==> src/rtl/hazard_ctrl_pkg.sv <==
// hazard_ctrl_pkg: shared register-field constants, FSM encoding and operand-match helper
//   REG_W    : register specifier width
//   REG_ZERO : hard-wired zero register, never a real dependency
//   state_t  : RUN (normal issue) / BUB2 (second bubble of load-then-branch)
package hazard_ctrl_pkg;
   localparam int REG_W = 5;
   localparam logic [REG_W-1:0] REG_ZERO = '0;
   typedef enum logic {RUN = 1'b0, BUB2 = 1'b1} state_t;
   function automatic logic hit(input logic [REG_W-1:0] r, rs, rt, input logic uses_rt);
      return (r != REG_ZERO) && (r == rs || (uses_rt && r == rt));
   endfunction
endpackage

==> src/rtl/hazard_ctrl_if.sv <==
// hazard_ctrl_if: ID-stage hazard request and pipeline enable bundle
//   master : pipeline side, drives operand/EX/memory status, receives enables and statistics
//   slave  : hazard controller side
interface hazard_ctrl_if import hazard_ctrl_pkg::*; #(parameter int CNT_W = 16);
   logic [REG_W-1:0] id_rs, id_rt, ex_dest;
   logic id_uses_rt, id_branch, id_redirect, ex_mem_read, ex_reg_write, dmem_busy, stat_clr;
   logic pc_write, ifid_write, ifid_flush, nop_sel, idex_write, exmem_write, mem_timeout;
   logic [CNT_W-1:0] stall_cycles;
   modport master (
      output id_rs, id_rt, id_uses_rt, id_branch, id_redirect, ex_mem_read, ex_reg_write, ex_dest, dmem_busy, stat_clr,
      input  pc_write, ifid_write, ifid_flush, nop_sel, idex_write, exmem_write, stall_cycles, mem_timeout
   );
   modport slave (
      input  id_rs, id_rt, id_uses_rt, id_branch, id_redirect, ex_mem_read, ex_reg_write, ex_dest, dmem_busy, stat_clr,
      output pc_write, ifid_write, ifid_flush, nop_sel, idex_write, exmem_write, stall_cycles, mem_timeout
   );
endinterface

==> src/rtl/hazard_ctrl_sat_counter.sv <==
// hazard_ctrl_sat_counter: saturating up-counter with synchronous clear
//   clk, rst_n : clock, asynchronous active-low reset
//   inc, clr   : count enable, clear (clear wins)
//   q          : count value, sticks at all-ones
module hazard_ctrl_sat_counter #(parameter int W = 8) (
   input  logic         clk,
   input  logic         rst_n,
   input  logic         inc,
   input  logic         clr,
   output logic [W-1:0] q
);
   always_ff @(posedge clk or negedge rst_n)
      if (!rst_n) q <= '0;
      else if (clr) q <= '0;
      else if (inc && !(&q)) q <= q + 1'b1;
endmodule

==> src/rtl/hazard_ctrl.sv <==
// hazard_ctrl: ID-stage load-use/branch hazard control, memory freeze and stall statistics
//   clk, rst_n : clock, asynchronous active-low reset
//   hz         : hazard_ctrl_if slave - operand/EX/memory status in, pipeline enables,
//                NOP-mux select, IF/ID flush, stall_cycles and sticky mem_timeout out
module hazard_ctrl import hazard_ctrl_pkg::*; #(
   parameter int CNT_W        = 16,
   parameter int MAX_MEM_WAIT = 64
) (
   input logic         clk,
   input logic         rst_n,
   hazard_ctrl_if.slave hz
);
   localparam logic [7:0] LAST_WAIT = 8'(MAX_MEM_WAIT - 1);
   state_t     state;
   logic       hazard, bubble, freeze;
   logic [7:0] wait_cnt;
   assign hazard = hit(hz.ex_dest, hz.id_rs, hz.id_rt, hz.id_uses_rt) &&
                   (hz.ex_mem_read || (hz.id_branch && hz.ex_reg_write));
   assign freeze = hz.dmem_busy;
   assign bubble = !freeze && (state == BUB2 || hazard);
   // reset forces the pipeline quiet and injects a NOP/flush until release
   assign hz.pc_write    = rst_n && !freeze && !bubble;
   assign hz.ifid_write  = rst_n && !freeze && !bubble;
   assign hz.idex_write  = rst_n && !freeze;
   assign hz.exmem_write = rst_n && !freeze;
   assign hz.nop_sel     = !rst_n || bubble;
   // redirect only counts once operands are valid, i.e. no stall or freeze
   assign hz.ifid_flush  = !rst_n || (!freeze && !bubble && hz.id_redirect);
   always_ff @(posedge clk or negedge rst_n)
      if (!rst_n) begin
         state          <= RUN;
         hz.mem_timeout <= 1'b0;
      end else begin
         state          <= freeze ? state : (state == RUN && hazard && hz.id_branch && hz.ex_mem_read) ? BUB2 : RUN;
         hz.mem_timeout <= hz.mem_timeout || (hz.dmem_busy && wait_cnt >= LAST_WAIT);
      end
   hazard_ctrl_sat_counter #(.W(CNT_W)) u_stall (
      .clk(clk), .rst_n(rst_n), .inc(!hz.pc_write), .clr(hz.stat_clr), .q(hz.stall_cycles)
   );
   hazard_ctrl_sat_counter #(.W(8)) u_wait (
      .clk(clk), .rst_n(rst_n), .inc(hz.dmem_busy), .clr(!hz.dmem_busy), .q(wait_cnt)
   );
endmodule
==> src/flat_wrapper.sv <==
// flat-port wrapper written by rule: the top's interface ports become plain ports
module hazard_ctrl_flat import hazard_ctrl_pkg::*;
#(
   parameter int CNT_W        = 16,
   parameter int MAX_MEM_WAIT = 64
)
  (clk, rst_n, hz_id_rs, hz_id_rt, hz_id_uses_rt, hz_id_branch, hz_id_redirect, hz_ex_mem_read, hz_ex_reg_write, hz_ex_dest, hz_dmem_busy, hz_stat_clr, hz_pc_write, hz_ifid_write, hz_ifid_flush, hz_nop_sel, hz_idex_write, hz_exmem_write, hz_stall_cycles, hz_mem_timeout);
  hazard_ctrl_if #(.CNT_W(CNT_W)) hz_i ();
  input logic clk;
  input logic rst_n;
  input wire logic [$bits(hz_i.id_rs)-1:0] hz_id_rs;
  input wire logic [$bits(hz_i.id_rt)-1:0] hz_id_rt;
  input wire logic [$bits(hz_i.id_uses_rt)-1:0] hz_id_uses_rt;
  input wire logic [$bits(hz_i.id_branch)-1:0] hz_id_branch;
  input wire logic [$bits(hz_i.id_redirect)-1:0] hz_id_redirect;
  input wire logic [$bits(hz_i.ex_mem_read)-1:0] hz_ex_mem_read;
  input wire logic [$bits(hz_i.ex_reg_write)-1:0] hz_ex_reg_write;
  input wire logic [$bits(hz_i.ex_dest)-1:0] hz_ex_dest;
  input wire logic [$bits(hz_i.dmem_busy)-1:0] hz_dmem_busy;
  input wire logic [$bits(hz_i.stat_clr)-1:0] hz_stat_clr;
  output wire logic [$bits(hz_i.pc_write)-1:0] hz_pc_write;
  output wire logic [$bits(hz_i.ifid_write)-1:0] hz_ifid_write;
  output wire logic [$bits(hz_i.ifid_flush)-1:0] hz_ifid_flush;
  output wire logic [$bits(hz_i.nop_sel)-1:0] hz_nop_sel;
  output wire logic [$bits(hz_i.idex_write)-1:0] hz_idex_write;
  output wire logic [$bits(hz_i.exmem_write)-1:0] hz_exmem_write;
  output wire logic [$bits(hz_i.stall_cycles)-1:0] hz_stall_cycles;
  output wire logic [$bits(hz_i.mem_timeout)-1:0] hz_mem_timeout;
  assign hz_i.id_rs = hz_id_rs;
  assign hz_i.id_rt = hz_id_rt;
  assign hz_i.id_uses_rt = hz_id_uses_rt;
  assign hz_i.id_branch = hz_id_branch;
  assign hz_i.id_redirect = hz_id_redirect;
  assign hz_i.ex_mem_read = hz_ex_mem_read;
  assign hz_i.ex_reg_write = hz_ex_reg_write;
  assign hz_i.ex_dest = hz_ex_dest;
  assign hz_i.dmem_busy = hz_dmem_busy;
  assign hz_i.stat_clr = hz_stat_clr;
  assign hz_pc_write = hz_i.pc_write;
  assign hz_ifid_write = hz_i.ifid_write;
  assign hz_ifid_flush = hz_i.ifid_flush;
  assign hz_nop_sel = hz_i.nop_sel;
  assign hz_idex_write = hz_i.idex_write;
  assign hz_exmem_write = hz_i.exmem_write;
  assign hz_stall_cycles = hz_i.stall_cycles;
  assign hz_mem_timeout = hz_i.mem_timeout;
  hazard_ctrl #(.CNT_W(CNT_W), .MAX_MEM_WAIT(MAX_MEM_WAIT)) u_core (.clk(clk), .rst_n(rst_n), .hz(hz_i));
endmodule
==> config.mk <==
export PLATFORM = ihp-sg13g2
export DESIGN_NAME = hazard_ctrl_flat
export DESIGN_NICKNAME = d
export VERILOG_FILES = /design/src/rtl/hazard_ctrl_pkg.sv /design/src/rtl/hazard_ctrl_if.sv /design/src/rtl/hazard_ctrl_sat_counter.sv /design/src/rtl/hazard_ctrl.sv /design/src/flat_wrapper.sv
export SDC_FILE = /design/constraint.sdc
export NUM_CORES = 1
export LEC_CHECK = 0
export BUFFER_PORTS_ARGS = -buffer_cell sg13g2_buf_1
export CORE_UTILIZATION = 57
export DETAILED_ROUTE_END_ITERATION = 16
export PLACE_DENSITY = 0.86
export SLEW_MARGIN = 20
export SYNTH_ARGS = -nofsm -noshare
export SYNTH_HDL_FRONTEND = slang
export SYNTH_SLANG_ARGS = --single-unit
==> constraint.sdc <==
create_clock -name clk -period 3.48 [get_ports clk]
set_input_delay 0.348 -clock clk [delete_from_list [all_inputs] [get_ports clk]]
set_output_delay 0.348 -clock clk [all_outputs]
set_load 0.01 [all_outputs]
Word level (Yosys, flattened, before mapping)
Index checks and enable logic that the tools add are counted.
- add/subtract/negate cells: 2
- magnitude comparators: 1
- eq/ne operators: 3
- multiplexer cells: 5
- bitwise gates (word level): 1
- reductions and logical operators: 31
- operators with widths (cell ; number):
    2-to-1 mux 16 bit ; 2
    adder 16 x 1 -> 16 bit, second input constant ; 1
    2-to-1 mux 8 bit ; 2
    AND reduction 16 bit ; 1
    logical AND 1 bit ; 15
    equality test 5 bit ; 2
    adder 8 x 1 -> 8 bit, second input constant ; 1
    greater-or-equal comparator 8 x 6 -> 1 bit, second input constant ; 1
    AND reduction 8 bit ; 1
    zero test 1 bit ; 6
    logical OR 1 bit ; 6
    nonzero test 5 bit ; 1
    inequality test 2 x 1 -> 1 bit, second input constant ; 1
    nonzero test 2 bit ; 1
    2-to-1 mux 1 bit ; 1
    inverter 1 bit ; 1
- register bits: 26
- output and inout port bits: 23
- logic and storage cells: 47

Depth between registers and ports, before layout
Gate-level depths: netlist (run 1).
- depth after elaboration: 13
- depth in mapped cells: 8
- mapped depth without buffers: 6

Cells and area by module
A second synthesis (run 1) with hierarchy kept.
- cells, all modules: 179
- area total of the unflattened synthesis: 2819.5 um2
- by module, submodules not included (module ; times used ; cells each ; area each (um2) ; sequential area each (um2)):
    hazard_ctrl_sat_counter at u_core.u_stall ; 1 ; 94 ; 1547.7 ; 783.8
    hazard_ctrl_sat_counter at u_core.u_wait ; 1 ; 44 ; 749.3 ; 391.9
    hazard_ctrl ; 1 ; 41 ; 522.5 ; 98.0

Least setup slack after synthesis (run 1)
Ideal clock, no wire load.
- path type: input to output
- start: input port hz_ex_dest[0]
- end: output port hz_pc_write
- arrival: 1.256 ns
- data required time: 3.132 ns
- slack: 1.876 ns
- stages on the path: 8
- path buffers: 3
- cells stage by stage: or2_1 > a221oi_1 > a22oi_1 > o21ai_1 > buf_2 > buf_2 > inv_1 > buf_1
- longest elaborated chain between the ends: 9
- ends and longest elaborated chain (item ; RTL line ; RTL):
    start, declared ; flat_wrapper.sv:18 ; input wire logic [$bits(hz_i.ex_dest)-1:0] hz_ex_dest;
    equality test 5 bit ; hazard_ctrl_pkg.sv:10 ; return (r != REG_ZERO) && (r == rs || (uses_rt && r == rt));
    logical AND 1 bit ; hazard_ctrl_pkg.sv:10 ;
    logical OR 1 bit ; hazard_ctrl_pkg.sv:10 ;
    logical AND 1 bit (*) ; hazard_ctrl_pkg.sv:10 ;
    logical AND 1 bit (*) ; hazard_ctrl.sv:17 ; assign hazard = hit(hz.ex_dest, hz.id_rs, hz.id_rt, hz.id_uses_rt) &&
    logical OR 1 bit (*) ; hazard_ctrl.sv:20 ; assign bubble = !freeze && (state == BUB2 || hazard);
    logical AND 1 bit (*) ; hazard_ctrl.sv:20 ;
    zero test 1 bit (*) ; -- ;
    logical AND 1 bit (*) ; -- ;
    end, declared ; flat_wrapper.sv:21 ; output wire logic [$bits(hz_i.pc_write)-1:0] hz_pc_write;
Every way passes the cells marked *; elsewhere a longest branch is shown, timed or not.

Final worst setup path (run 1)
- start: input port hz_ex_dest[0]
- end: output port hz_pc_write
- longest elaborated chain between the ends: 9
- ends and longest elaborated chain (item ; RTL line ; RTL):
    equality test 5 bit ; hazard_ctrl_pkg.sv:10 ;
    logical AND 1 bit ; hazard_ctrl_pkg.sv:10 ;
    logical OR 1 bit ; hazard_ctrl_pkg.sv:10 ;
    logical AND 1 bit (*) ; hazard_ctrl_pkg.sv:10 ;
    logical AND 1 bit (*) ; hazard_ctrl.sv:17 ;
    logical OR 1 bit (*) ; hazard_ctrl.sv:20 ;
    logical AND 1 bit (*) ; hazard_ctrl.sv:20 ;
    zero test 1 bit (*) ; hazard_ctrl.sv:22 ; assign hz.pc_write = rst_n && !freeze && !bubble;
    logical AND 1 bit (*) ; hazard_ctrl.sv:22 ;
Marks and branches as above.

==> qor.csv, run 1 <==
stage,metric,value,unit
cts,cts_sinks,26,
cts,htree_levels,2,
setup_path,path_common_cell,buf_1,
route,drcViolationCount,0,
place,port_buffers,46,
setup_path,cp-end-kind,output port,
layout,fillers,255,
setup_path,cp_slowest_cell,a221oi_1,
yosys,ys_types,29,
cts,hold_buffers,0,
floorplanning,die_w,106,um
floorplanning,taps,0,
timing,grt_setup_unrepaired,no,
route,routed_wirelength,5.25,mm
cts,cts_resized,0,
timing,period_minus_slack,2.03,ns
route,ant_nets,0,
cts,clk_pin_slew,0.05,ns
cts,cts_tree,done,
layout,final_common_cell,buf_1,
power_and_ir_drop,ir_drop,0.00155,V
global_route,gr-total-overflow,0,
layout,fin_nets,264,
floorplanning,core,4770,um^2
place,place_congestion,0.601,
layout,fin_cells,240,
route,wl_per_cell,21.9,um
flow_run,maxCapViolCount,0,
floorplanning,start_util,0.597,
setup_path,r2r_start,u_core.u_stall.q[10],
layout,multi_input_area,1440,um^2
route,metal4WireLength,58,um
setup_path,arrival,1.68,ns
timing,relSlewSlack,0.879,
outcome,outcome,"complete, no violations",
setup_path,r2r_setup_slack,2.01,ns
layout,area_delta_synth_final,15.1,%
global_route,antenna_found_initial,0,
timing,setup_viol,0,
layout,regArea,1270,um^2
setup_path,crit_type,input pin to output port,
setup_path,cp-endpoint,hz_pc_write,
route,drt_iter0_drc,45,
yosys,synth_nets,209,
yosys,ys_ff_latch,26,
route,via_count,1415,
route,vias_per_cell,5.90,
layout,antenna_cells,0,
route,dr_wl_metal3,2.41,mm
yosys,netlist_area,2840,um^2
cts,clock_latency,0.19,ns
place,dp_hpwl,4.36,mm
cts,clk_path_buf_depth,2,
cts,root_buffer,buf_4,
setup_path,r2r-end,u_core.u_stall.q[5],
yosys,synthCells,185,
setup_path,rr_worst_depth,6,
timing,setup_tns,0,ns
route,dr.pass1.iters,4,
floorplanning,num_io_pins,47,
yosys,postSynthAreaPerCell,15.4,um^2
timing,slew_violations,0,
global_route,grt_use_total,0.0713,
setup_path,crit_start,hz_ex_dest[0],
timing,post-route-period-util,0.584,
floorplanning,rows,18,
global_route,first_global_vias,1505,
global_route,grt_pass1_wl,8.83,mm
timing,max_freq,492,MHz
yosys,yosys_warnings,1,
floorplanning,dieArea,11200,um^2
yosys,ys_seq_area_frac,0.448,
power_and_ir_drop,power_per_cell_area,179,nW/um^2
setup_path,crit_path_start_kind,input pin,
route,top_layer_used,Metal4,
power_and_ir_drop,cellLeakagePower,103,nW
global_route,grt_max_degree,9,
route,wl_metal2,2.78,mm
setup_path,cp_max_fo,8,
cts,cts_setup_buffers,0,
min_path,hold_path_class,flip-flop to flip-flop,
layout,layout-drive-gt1-share,0.0292,
place,place_inst,233,
setup_path,cp.depth,9,
cts,numCtsBuffers,5,
timing,worstMarginPinSlew,0.304,ns
setup_path,crit_family,buffers and inverters,
floorplanning,die_h,106,um
timing,holdWs,0.282,ns
setup_path,crit_required,3.13,ns
setup_path,crit_buf_inv,5,
layout,final_cell_mix,"buf_1, dfrbpq_1, inv_1",
setup_path,path_cells,buf_1 > or2_1 > a221oi_1 > a22oi_1 > o21ai_1 > buf_1 > buf_1 > inv_1 > buf_1,
timing,fanout_violations,0,
setup_path,slowest_delay,0.25,ns
timing,hold_viol_final,0,
timing,finClkSkew,0.00471,ns
## power breakdown
part	total [mW]	internal (mW)	switching (mW)
clock network	0.118	0.0549	0.0629
registers	0.417	0.412	0.00542
logic	0.0504	0.0211	0.0293
## Yosys cell counts
master,number,area share
and4_1,1,0.0051
buf_1,5,0.013
inv_1,14,0.027
xnor2_1,7,0.036
nor4_2,1,0.0077
nor4_1,2,0.0077
nor3_1,8,0.026
nand2b_1,5,0.016
buf_2,2,0.0064
nor2_2,1,0.0038
or4_1,1,0.0051
or3_1,1,0.0045
mux2_1,2,0.013
and3_1,6,0.027
and2_1,6,0.019
dfrbpq_1,26,0.45
o21ai_1,7,0.022
nand3_1,13,0.041
a21o_1,9,0.040
nand2_1,8,0.020
or2_1,5,0.016
nand3b_1,1,0.0045
nor2b_1,8,0.026
a221oi_1,4,0.020
a21oi_1,13,0.041
nand4_1,7,0.027
xor2_1,8,0.041
a22oi_1,1,0.0038
nor2_1,13,0.033
## through the flow
stage          area [um^2]  total power, mW  setup WS (ns)   util
6_report              3270            0.586           1.45  0.686
5_1_grt               3270            0.608           1.31  0.686
4_1_cts               3270            0.589           1.47  0.686
3_5_place_dp          3190            0.474           1.47  0.669
3_3_place_gp          3190            0.472           1.54  0.669
2_1_floorplan         2840            0.450           1.88      -
## layer usage
| layer | GRT usage | vias up |
|---|---|---|
| Metal1 | - | 772 |
| Metal2 | 0.183 | 629 |
| Metal3 | 0.111 | 14 |
| Metal4 | 0 | 0 |
| Metal5 | 0 | - |
## kinds of logic (layout without fill, tap and decap cells)
kind of cell    count (synthesis)  after routing  synth area share
simple gates                   87             87             0.289
mux                             2              2            0.0128
compound gates                 34             34             0.128
xor+xnor                       15             15            0.0765
flops                          26             26             0.448
buf+inv                        21             76            0.0459
## worst register-to-register path, stage delays in order (launching register included)
cell      delay [ns]
dfrbpq_1        0.21
nand4_1         0.24
or4_1           0.31
o21ai_1         0.22
nor2_2          0.14
and3_1          0.13
mux2_1          0.13
## registers in the layout, indices dropped and copies added, names as in the netlist
register,flops
u_core.u_stall.q,16
u_core.state,1
u_core.hz.mem_timeout,1
u_core.u_wait.q,8
## area by class of cell
type	count	share of cell area
Sequential cell	26	0.389
Timing Repair Buffer	55	0.122
Inverter	14	0.0233
Multi-Input combinational cell	138	0.440
Clock inverter	2	0.00333
Clock buffer	5	0.0222
## worst min-delay path by stage
stage / start / cells after the start / end
global route: u_core.hz.mem_timeout / 1 / u_core.hz.mem_timeout
finish: u_core.hz.mem_timeout / 1 / u_core.hz.mem_timeout
floorplan: u_core.state / 2 / u_core.state
global placement: u_core.hz.mem_timeout / 1 / u_core.hz.mem_timeout
CTS: u_core.hz.mem_timeout / 1 / u_core.hz.mem_timeout
detailed placement: u_core.hz.mem_timeout / 1 / u_core.hz.mem_timeout
Power figures use the tool's default switching activity.
==> run 2, diff against run 1 <==
Settings changed: CORE_UTILIZATION 57 to 48, PLACE_DENSITY 0.86 to 0.77.
Clock period 3.48 ns to 1.8 ns, I/O delays scaled along.
==> run 2 against run 1 <==
  * Die area grew 12%
  * Sequential power grew 93%
  * Clock power increased by 95%
  * Worst hold slack worse by 0.092 ns
  * Design area rose by 0.50%
  * Sequential cell count did not move
  * Combinational power grew 98%
  * Sequential share of layout area is 0.19 points lower
  * Largest cell class unchanged
  * Core utilization decreased by 8.6 points
  * Non-clock buffer count did not move
  * Critical endpoint unchanged
  * Setup slack got worse by 1.2 ns
==> qor.csv, run 2 (synthesis gave the netlist of run 1 again) <==
stage,metric,value,unit,change
layout,area_delta_synth_final,15.6,%,was 15.1%
global_route,grt_max_degree,9,,unchanged
setup_path,cp-end-kind,output port,,unchanged
setup_path,slowest_delay,0.35,ns,was 0.25 ns
route,dr_wl_metal3,2.38,mm,was 2.41 mm
place,port_buffers,46,,unchanged
flow_run,maxCapViolCount,0,,unchanged
timing,setup_tns,0,ns,unchanged
layout,final_common_cell,buf_1,,unchanged
layout,fillers,303,,was 255
cts,cts_sinks,26,,unchanged
floorplanning,dieArea,12500,um^2,was 11200 um^2
route,dr.pass1.iters,4,,unchanged
route,routed_wirelength,5.23,mm,was 5.25 mm
setup_path,crit_path_start_kind,input pin,,unchanged
setup_path,path_common_cell,buf_1,,unchanged
setup_path,path_cells,buf_1 > or2_1 > a221oi_1 > a22oi_1 > o21ai_1 > buf_8 > inv_1 > buf_1,,was buf_1 > or2_1 > a221oi_1 > a22oi_1 > o21ai_1 > buf_1 > buf_1 > inv_1 > buf_1
floorplanning,taps,0,,unchanged
layout,layout-drive-gt1-share,0.0333,,was 0.0292
layout,regMostFlops,u_core.u_stall.q,,unchanged
power_and_ir_drop,cellLeakagePower,148,nW,was 103 nW
cts,cts_tree,done,,unchanged
timing,grt_setup_unrepaired,no,,unchanged
cts,cts_resized,0,,unchanged
min_path,hold_depth,3,,was 1
setup_path,r2r_start,u_core.u_stall.q[10],,unchanged
route,via_count,1411,,was 1415
timing,period_minus_slack,1.60,ns,
cts,cts_setup_buffers,0,,unchanged
layout,antenna_cells,0,,unchanged
floorplanning,die_h,112,um,was 106 um
floorplanning,rows,19,,was 18
setup_path,rr_worst_depth,6,,unchanged
route,drcViolationCount,0,,unchanged
setup_path,crit_required,1.62,ns,was 3.13 ns
power_and_ir_drop,power_per_cell_area,345,nW/um^2,was 179 nW/um^2
setup_path,cp_max_fo,8,,unchanged
setup_path,crit_buf_inv,4,,was 5
floorplanning,die_w,112,um,was 106 um
cts,root_buffer,buf_4,,unchanged
min_path,hold_path_class,input pin to flip-flop,,was flip-flop to flip-flop
min_path,min_to,u_core.state,,was u_core.hz.mem_timeout
place,place_congestion,0.614,,was 0.601
timing,post-route-period-util,0.887,,
route,wl_per_cell,21.8,um,was 21.9 um
global_route,grt_pass1_wl,8.58,mm,was 8.83 mm
cts,hold_buffers,0,,unchanged
setup_path,r2r_setup_slack,0.27,ns,was 2.01 ns
setup_path,r2r-end,u_core.u_stall.q[5],,unchanged
global_route,gr-total-overflow,0,,unchanged
global_route,grt_use_total,0.0598,,was 0.0713
floorplanning,start_util,0.519,,was 0.597
setup_path,crit_type,input pin to output port,,unchanged
cts,clk_pin_slew,0.05,ns,about the same
cts,clock_latency,0.19,ns,about the same
cts,htree_levels,2,,unchanged
timing,slew_violations,0,,unchanged
power_and_ir_drop,total_power,1.14,mW,was 0.586 mW
global_route,antenna_found_initial,0,,unchanged
timing,setup_viol,0,,unchanged
floorplanning,core,5480,um^2,was 4770 um^2
setup_path,cp_slowest_cell,o21ai_1,,was a221oi_1
min_path,hp-start,hz_id_branch,,was u_core.hz.mem_timeout
route,top_layer_used,Metal4,,unchanged
setup_path,arrival,1.42,ns,was 1.68 ns
route,drt_iter0_drc,128,,was 45
cts,numCtsBuffers,5,,unchanged
layout,final_cell_mix,"buf_1, dfrbpq_1, inv_1",,unchanged
floorplanning,num_io_pins,47,,unchanged
timing,fanout_violations,0,,unchanged
route,ant_nets,0,,unchanged
timing,max_freq,626,MHz,
layout,largest_reg_flops,16,,unchanged
setup_path,crit_start,hz_ex_dest[0],,unchanged
cts,clk_path_buf_depth,2,,unchanged
setup_path,crit_family,compound AO/OA/AOI/OAI gates,,was buffers and inverters
timing,finClkSkew,0.00621,ns,was 0.00471 ns
route,vias_per_cell,5.88,,was 5.90
route,metal4WireLength,67,um,was 58 um
layout,fin_nets,264,,unchanged
layout,top_regs,"u_core.u_stall.q (16), u_core.u_wait.q (8)",,unchanged
outcome,outcome,"complete, no violations",,unchanged
power_and_ir_drop,ir_drop,0.00199,V,was 0.00155 V
timing,relSlewSlack,0.846,,was 0.879
timing,worstMarginPinSlew,0.387,ns,was 0.304 ns
timing,hold_viol_final,0,,unchanged
place,dp_hpwl,4.29,mm,was 4.36 mm
global_route,first_global_vias,1451,,was 1505
route,wl_metal2,2.78,mm,unchanged
[run 2: changes by cell type in the layout (fill, tap and decap cells not counted)]
cell	change
buf_8	+1
buf_1	-1
[run 2: worst reg2reg max path, stage delays in order (launching register included)]
cell and delay, ns:
dfrbpq_1 0.21, nand4_1 0.27, or4_1 0.31, o21ai_1 0.23, nor2_2 0.14, and3_1 0.13, mux2_1 0.12
[run 2: per-layer routing]
metal	vias up	track usage
Metal5	-	0
Metal1	775	-
Metal2	618	0.149
Metal4	0	0
Metal3	18	0.0965
[run 2: worst max-delay path by stage]
stage	end	slack, ns	cells after the start
after floorplan	u_core.u_stall.q[5]	0.51	6
after global placement	u_core.u_stall.q[14]	0.22	7
after detailed placement	u_core.u_stall.q[14]	0.20	7
after CTS	hz_pc_write	0.20	8
after global routing	hz_ifid_write	0.09	8
final	hz_pc_write	0.20	8
[run 2: layout make-up]
class | count | area (um^2) | area share
inverter | 14 | 76.2 | 0.0232
sequential | 26 | 1270 | 0.387
clock buffer | 5 | 72.6 | 0.0221
clock inverter | 2 | 10.9 | 0.00331
timing repair buffer | 55 | 415 | 0.126
multi-input combinational | 138 | 1440 | 0.438
[run 2: power by group]
part | internal, mW | switching (mW)
clock network | 0.106 | 0.124
registers | 0.796 | 0.00944
logic | 0.0429 | 0.0572
total | 0.945 | 0.191
[run 2: stage by stage]
step | cell area (um^2) | hold slack, ns | setup slack (ns) | utilization | cells
6_report | 3290 | 0.190 | 0.203 | 0.600 | 240
5_1_grt | 3290 | 0.193 | 0.0866 | 0.600 | 240
4_1_cts | 3290 | 0.184 | 0.201 | 0.600 | 240
3_5_place_dp | 3210 | 0.276 | 0.197 | 0.585 | 233
3_3_place_gp | 3210 | 0.271 | 0.224 | 0.585 | 233
2_1_floorplan | 2840 | 0.267 | 0.513 | - | 185
